$ cat src/rtl/voting_ctrl.sv
// Round-robin ballot collector: grants one voter per cycle, tallies ballots per candidate,
// then scans the tallies one candidate per cycle to pick the winner (lowest index on ties).
module voting_ctrl #(
    parameter int NUM_VOTERS = 8,
    parameter int CAND_BITS  = 2
) (
    input  logic                            clk,
    input  logic                            rst_n,
    input  logic                            start,
    input  logic                            close,
    input  logic [NUM_VOTERS-1:0]           req,
    input  logic [NUM_VOTERS*CAND_BITS-1:0] ballot,
    output logic [NUM_VOTERS-1:0]           grant,
    output logic [NUM_VOTERS-1:0]           voted,
    output logic                            busy,
    output logic                            done,
    output logic [CAND_BITS-1:0]            winner,
    output logic [$clog2(NUM_VOTERS):0]     win_count,
    output logic                            dup_req
);

    localparam int NUM_CANDS = 2**CAND_BITS;
    localparam int PTR_W     = $clog2(NUM_VOTERS);
    localparam int CNT_W     = $clog2(NUM_VOTERS) + 1;

    typedef enum logic [1:0] {
        IDLE,
        COLLECT,
        COMPARE,
        DONE
    } state_t;

    state_t                  state_q;
    state_t                  state_d;

    logic [CNT_W-1:0]        tally_q [NUM_CANDS];
    logic [NUM_VOTERS-1:0]   voted_q;
    logic [PTR_W-1:0]        rr_ptr_q;
    logic [CNT_W-1:0]        best_count_q;
    logic [CAND_BITS-1:0]    best_idx_q;
    logic [CAND_BITS-1:0]    cmp_idx_q;
    logic [CAND_BITS-1:0]    winner_q;
    logic [CNT_W-1:0]        win_count_q;
    logic                    dup_q;

    logic [NUM_VOTERS-1:0]   eligible;
    logic                    grant_valid;
    logic [PTR_W-1:0]        grant_idx;
    logic [PTR_W-1:0]        search_idx;
    logic [CAND_BITS-1:0]    granted_ballot;
    logic                    all_voted;
    logic                    cmp_last;
    logic [CNT_W-1:0]        cand_count;
    logic                    cand_take;
    logic [CNT_W-1:0]        next_best_count;
    logic [CAND_BITS-1:0]    next_best_idx;

    assign eligible = req & ~voted_q;

    // Round-robin search starting at rr_ptr_q; the pointer width makes the wrap free.
    always_comb begin
        grant       = '0;
        grant_valid = 1'b0;
        grant_idx   = '0;
        search_idx  = '0;
        if (state_q == COLLECT) begin
            for (int i = 0; i < NUM_VOTERS; i++) begin
                search_idx = rr_ptr_q + PTR_W'(i);
                if (!grant_valid && eligible[search_idx]) begin
                    grant_valid = 1'b1;
                    grant_idx   = search_idx;
                end
            end
            if (grant_valid) begin
                grant[grant_idx] = 1'b1;
            end
        end
    end

    always_comb begin
        granted_ballot = '0;
        for (int i = 0; i < NUM_VOTERS; i++) begin
            if (grant[i]) begin
                granted_ballot = ballot[i*CAND_BITS +: CAND_BITS];
            end
        end
    end

    assign all_voted = grant_valid && (&(voted_q | grant));
    assign cmp_last  = &cmp_idx_q;

    // Strict comparison keeps the earliest (lowest-index) candidate on a tie.
    assign cand_count      = tally_q[cmp_idx_q];
    assign cand_take       = (cmp_idx_q == '0) || (cand_count > best_count_q);
    assign next_best_count = cand_take ? cand_count : best_count_q;
    assign next_best_idx   = cand_take ? cmp_idx_q  : best_idx_q;

    always_ff @(posedge clk or negedge rst_n) begin
        if (!rst_n) begin
            state_q <= IDLE;
        end else begin
            state_q <= state_d;
        end
    end

    always_comb begin
        state_d = state_q;
        case (state_q)
            IDLE: begin
                if (start) begin
                    state_d = COLLECT;
                end
            end
            COLLECT: begin
                if (close || all_voted) begin
                    state_d = COMPARE;
                end
            end
            COMPARE: begin
                if (cmp_last) begin
                    state_d = DONE;
                end
            end
            DONE: begin
                if (start) begin
                    state_d = COLLECT;
                end
            end
            default: state_d = IDLE;
        endcase
    end

    // Tallies cannot wrap: each voter is counted once and CNT_W holds NUM_VOTERS.
    always_ff @(posedge clk or negedge rst_n) begin
        if (!rst_n) begin
            for (int c = 0; c < NUM_CANDS; c++) begin
                tally_q[c] <= '0;
            end
            voted_q      <= '0;
            rr_ptr_q     <= '0;
            best_count_q <= '0;
            best_idx_q   <= '0;
            cmp_idx_q    <= '0;
            winner_q     <= '0;
            win_count_q  <= '0;
            dup_q        <= 1'b0;
        end else begin
            dup_q <= (state_q == COLLECT) && (|(req & voted_q));
            case (state_q)
                IDLE, DONE: begin
                    if (start) begin
                        for (int c = 0; c < NUM_CANDS; c++) begin
                            tally_q[c] <= '0;
                        end
                        voted_q      <= '0;
                        rr_ptr_q     <= '0;
                        best_count_q <= '0;
                        best_idx_q   <= '0;
                        cmp_idx_q    <= '0;
                        winner_q     <= '0;
                        win_count_q  <= '0;
                    end
                end
                COLLECT: begin
                    if (grant_valid) begin
                        tally_q[granted_ballot] <= tally_q[granted_ballot] + CNT_W'(1);
                        voted_q                 <= voted_q | grant;
                        rr_ptr_q                <= grant_idx + PTR_W'(1);
                    end
                end
                COMPARE: begin
                    best_count_q <= next_best_count;
                    best_idx_q   <= next_best_idx;
                    cmp_idx_q    <= cmp_idx_q + CAND_BITS'(1);
                    if (cmp_last) begin
                        winner_q    <= next_best_idx;
                        win_count_q <= next_best_count;
                    end
                end
                default: ;
            endcase
        end
    end

    assign voted     = voted_q;
    assign busy      = (state_q == COLLECT) || (state_q == COMPARE);
    assign done      = (state_q == DONE);
    assign winner    = winner_q;
    assign win_count = win_count_q;
    assign dup_req   = dup_q;

endmodule

$ cat config.mk
export PLATFORM = asap7
export DESIGN_NAME = voting_ctrl
export DESIGN_NICKNAME = d
export VERILOG_FILES = /design/src/rtl/voting_ctrl.sv
export SDC_FILE = /design/constraint.sdc
export NUM_CORES = 1
export LEC_CHECK = 0
export BUFFER_PORTS_ARGS = -buffer_cell BUFx2_ASAP7_75t_R
export CAP_MARGIN = 15
export CORE_ASPECT_RATIO = 0.6
export CORE_UTILIZATION = 45
export CORNER = BC
export CTS_CLUSTER_DIAMETER = 5
export DETAILED_ROUTE_END_ITERATION = 8
export GPL_TIMING_DRIVEN = 0
export PLACE_DENSITY = 0.75
export SETUP_SLACK_MARGIN = 15.0
export SLEW_MARGIN = 20
export SYNTH_ARGS = -nofsm -noshare
export SYNTH_HDL_FRONTEND = slang
export SYNTH_SLANG_ARGS = --single-unit
$ cat constraint.sdc
# times in ps, capacitances in fF
create_clock -name clk -period 1430 [get_ports clk]
set_input_delay 286 -clock clk [delete_from_list [all_inputs] [get_ports clk]]
set_output_delay 286 -clock clk [all_outputs]
set_load 1 [all_outputs]
Word-level counts from Yosys, hierarchy flattened

Cells that the tools add are included.

Flip-flop bits (word level): 44
Input port bits: 28
Output and inout bits: 25
Logic and storage cells: 171

Add/subtract/negate cells: 10
Order comparisons: 14
Equality and inequality tests: 7
Muxes and demuxes: 88
Bitwise logic cells: 6
Reduce and logical (&&, ||, !) cells: 33

Operators by type and width:

| kind                                                       | number |
|---|---|
| less-than comparator 3 x 4 -> 1 bit, second input constant | 9 |
| two-way mux 3 bit                                          | 12 |
| two-way mux 16 bit                                         | 2 |
| two-way mux 4 bit                                          | 8 |
| two-way mux 8 bit                                          | 4 |
| case mux 16 bit (2 select lines)                           | 1 |
| two-way mux 2 bit                                          | 14 |
| two-way mux 1 bit                                          | 26 |
| binary-select mux 1 bit (select 3 bit)                     | 8 |
| AND 8 bit                                                  | 2 |
| binary-select mux 4 bit (select 2 bit)                     | 2 |
| bitwise mux 16 bit                                         | 1 |
| case mux 4 bit (2 select lines)                            | 2 |
| case mux 8 bit (2 select lines)                            | 1 |
| adder 3 bit, second input constant                         | 4 |
| case mux 2 bit (2 select lines)                            | 3 |
| logical AND 1 bit                                          | 11 |
| AND reduction 3 bit                                        | 3 |
| demux 4 bit (select 2 bit)                                 | 1 |
| inverter 8 bit                                             | 1 |
| OR 8 bit                                                   | 1 |
| AND reduction 8 bit                                        | 1 |
| OR reduction 8 bit                                         | 1 |
| logical NOT 1 bit                                          | 7 |
| 21 further kinds                                           | 33 |

Longest topological paths before layout

Depth after elaboration: 56
Mapped depth: 18
Depth with buffers taken out: 14

Least setup slack after synthesis

No wires, ideal clock.

Kind: input to output
Start point: input req[1]
End point: output grant[1]
Arrival: 497.5 ps
Required time: 1144.0 ps
Path slack: 646.5 ps
Stages: 9
Buffers on the path: 0
Cell sequence: NAND3x1 > OA211x2 > OR3x1 > OA211x2 > OA211x2 > AO21x1 > OR4x1 > OR2x2 > INVx1

Word-level cells in the longest chain between the ends: 39
Elaborated cells on any way between the ends: 63
Those cells by class: order compare (2); mux (45); bitwise (1); reduce/logical (15)

Ends and longest elaborated chain:

| what                                                                                                             | line | text |
|---|---|---|
| start, declared                                                                                                  | 11   | `input logic [NUM_VOTERS-1:0] req,` |
| AND 8 bit (*)                                                                                                    | 58   | `assign eligible = req & ~voted_q;` |
| binary-select mux 1 bit (select 3 bit)                                                                           | 69   | `if (!grant_valid && eligible[search_idx]) begin` |
| two-way mux 1 bit (not written as such)                                                                          | 69   |  |
| two-way mux 1 bit                                                                                                | 69   |  |
| two-way mux 1 bit                                                                                                | 66   | `if (state_q == COLLECT) begin` |
| logical NOT 1 bit                                                                                                | 69   |  |
| logical AND 1 bit                                                                                                | 69   |  |
| two-way mux 1 bit                                                                                                | 69   |  |
| (+23 left out)                                                                                                   | -    |  |
| two-way mux 3 bit                                                                                                | 69   |  |
| two-way mux 3 bit                                                                                                | 66   |  |
| less-than comparator 3 x 4 -> 1 bit (not written as such) / >= comparator 3 x 1 -> 1 bit (equally long branches) | 75   | `grant[grant_idx] = 1'b1;` |
| logical AND 1 bit (not written as such)                                                                          | 75   |  |
| two-way mux 1 bit (not written as such)                                                                          | 75   |  |
| demux 1 bit (select 3 bit)                                                                                       | 75   |  |
| two-way mux 8 bit (*)                                                                                            | 74   | `if (grant_valid) begin` |
| two-way mux 8 bit (*)                                                                                            | 66   |  |
| end, declared                                                                                                    | 13   | `output logic [NUM_VOTERS-1:0] grant,` |

Mark *: on every way between the ends. The rest lies on a longest branch, timed or not. The select of a mux whose other input is x is not followed.

Final worst setup path

Start point: input req[4]
End point: output grant[4]

Same word-level chain as after synthesis.

==> qor.yml <==
cts.clk_slew.worst_paths_ps: 18
yosysSeqAreaShare_pct: 28.2
h-tree-depth: 2
r2r_start: "rr_ptr_q[0]"
grt_max_degree: 45
drc: 0
cts_root_buf: "BUFx4"
die_h_um: 10.9
fmax_mhz: 1180
via_per_inst: 8.05
syn_avg_cell_area_um2: 0.126
wl_per_cell_um: 2.36
numCtsBuffers: 5
status: "complete, no violations"
antennaDiodeCount: 0
min_path_cells: 1
dr_total_vias: 5139
fin_util_pct: 53.1
synth_area_um2: 59.1
arrival_ps: 562
cp_data_required_time_ps: 1144
tightest_slew_ps: 156
drtIter0Drc: 202
initial_core_util_pct: 46.4
clk_latency_ps: 44
max-cap-violations: 0
hold_class: "reg2reg"
io_buffers: 52
path_max_fanout: 8
rsz0062_at_grt: "no"
fill_cells: 656
num_rows: 32
relSlewSlack_pct: 51.4
reg2reg_slack_ps: 897
dieArea_um2: 183
worstSetupStartpointType: "input port"
grt_pass1_wl_um: 2290
post-route-period-util_pct: 59.3
cts.repair.resized: 0
ant_nets: 0
worstSetupPathType: "in2out"
worst_clock_skew_ps: 3.26
holdPathEnd: "win_count[1]"
regArea_um2: 16.7
firstDrtPassIters: 4
coreArea_um2: 127
synth_top_flop_cell: "DFFASRHQNx1"
ys_ff_latch: 44
clock-sinks: 44
synth_largest_area_cell: "DFFASRHQNx1"
yosysTopAreaCellShare_pct: 28.2
endpoint_kind: "primary output"
multi_input_area_um2: 38.2
area_growth_pct: 14.3
cts_tree: "done"
finalSetupTns_ps: 0
synth_cell_types: 44
hold_start: "win_count[1]"
r2r_cells: 15
fin_crit_ps: 848
setup_viol: 0
finalHoldViolCount: 0
clockBufferDepth: 2
postCtsHoldBufs: 0
drt_wl_total_um: 1510
die_x_um: 16.8
gp_congestion: 0.590
nets: 601
regToRegEndpoint: "tally_q[10]"
ioPinCount: 53
yosysWarnings: 1
netlist_instances: 471
cts_setup_buffers: 0
async_flop_share_pct: 100
synthTopCellsByArea: "DFFASRHQNx1 (28%), AO21x1 (6.4%), NAND2x1 (5.0%)"
slew_violations: 0
overflow: 0
dp_hpwl_um: 1210
drive_gt1_share_pct: 32.6
hold_ws_ps: 38.7
grt_usage_pct: 9.72
grt_pass1_vias: 4361
per-stage QoR:
stage	setup slack [ps]	std cells	area (um^2)
global route	574	638	67.6
finish	582	638	67.6
detailed placement	588	630	66.7
global placement	588	630	66.7
CTS	587	638	67.6
floorplan	646	514	61.0
cells by family (layout without fill, tap and decap cells):
| family | after synthesis | in the layout | synth area share (%) |
|---|---|---|---|
| AO/OA/AOI/OAI | 168 | 168 | 35.1 |
| XOR/XNOR | 10 | 10 | 2.74 |
| other | 1 | 44 | 0.0740 |
| adder cells (fa/ha/maj) | 4 | 4 | 0.888 |
| buffers and inverters | 78 | 138 | 7.10 |
| flip-flops | 44 | 44 | 28.2 |
| AND/OR/NAND/NOR | 166 | 166 | 25.9 |
worst max-delay path, stage by stage:
cell and delay (ps):
BUFx2 15, AND3x1 20, AOI21x1 21, AO211x2 27, AND4x2 36, AND4x1 36, AOI21x1 24, NAND3x1 39
NOR2x1 33, BUFx2 23
how the worst max path moves through the flow:
stage                       from        to  slack, ps  depth (start not counted)
after CTS                 req[4]  grant[4]        587                         10
final                     req[4]  grant[4]        582                         10
after global routing      req[4]  grant[4]        574                         10
after global placement    req[4]  grant[4]        588                         10
after floorplan           req[1]  grant[1]        646                          9
after detailed placement  req[4]  grant[4]        588                         10
placed cells by master (no fill, tap or decap), types with 4 or more instances in the layout:
cell,instances
AO22x1,13
AO221x1,11
AOI21x1,7
NAND3x1,4
AO31x2,4
BUFx4,5
AO32x1,8
BUFx3,4
AND2x2,33
BUFx2,65
OA211x2,18
MAJx2,4
XNOR2x2,8
OA22x2,4
AO211x2,5
OAI21x1,16
DFFASRHQNx1,44
NOR2x1,21
TIEHIx1,44
AO21x1,43
OA21x2,19
AOI211x1,7
AND4x1,12
NAND2x1,34
AOI22x1,5
OR4x1,4
OR3x1,20
OR2x2,5
INVx1,57
AND3x1,28
cell usage after synthesis, drive strengths merged (3+ instances only):
master	number
AOI211	7
AO211	5
OR2	5
NAND2	35
AOI221	3
NOR2	22
NAND3	4
OR3	20
OA22	4
AO31	4
AO32	8
AO22	13
AND3	28
OAI21	16
BUF	19
AO221	11
AOI22	5
OAI22	3
OA211	18
DFFASRHQN	44
AND4	13
OR4	4
XNOR2	9
MAJ	4
AOI21	7
OA21	19
AND2	33
INV	59
AO21	43
cell type report:
cell class / count / share of cell area (%)
multi-input combinational: 348 / 56.5
sequential: 44 / 24.7
timing repair buffer: 52 / 5.61
inverter: 59 / 3.90
tie: 44 / 2.85
tap: 64 / 2.76
buffer: 19 / 2.31
clock buffer: 7 / 1.27
clock inverter: 1 / 0.108
routing by layer:
metal | vias to the layer above | global-route usage, % | routed length [um]
M1 | 1860 | - | -
M2 | 2738 | 27.4 | 616
M3 | 506 | 15.1 | 580
M4 | 33 | 4.40 | 290
M5 | 2 | 1.10 | 16
M6 | 0 | 0 | 0
M7 | - | 0 | 0
state kept, by name (all words and copies together), names as in the netlist:
register	flops
tally_q	16
rr_ptr_q	3
cmp_idx_q	2
state_q	2
winner	2
win_count	4
best_count_q	4
best_idx_q	2
dup_req	1
voted	8
Power is left out: the tool's default activity adds up to more than one toggle a clock period on the data nets, which glitch-free logic cannot reach.
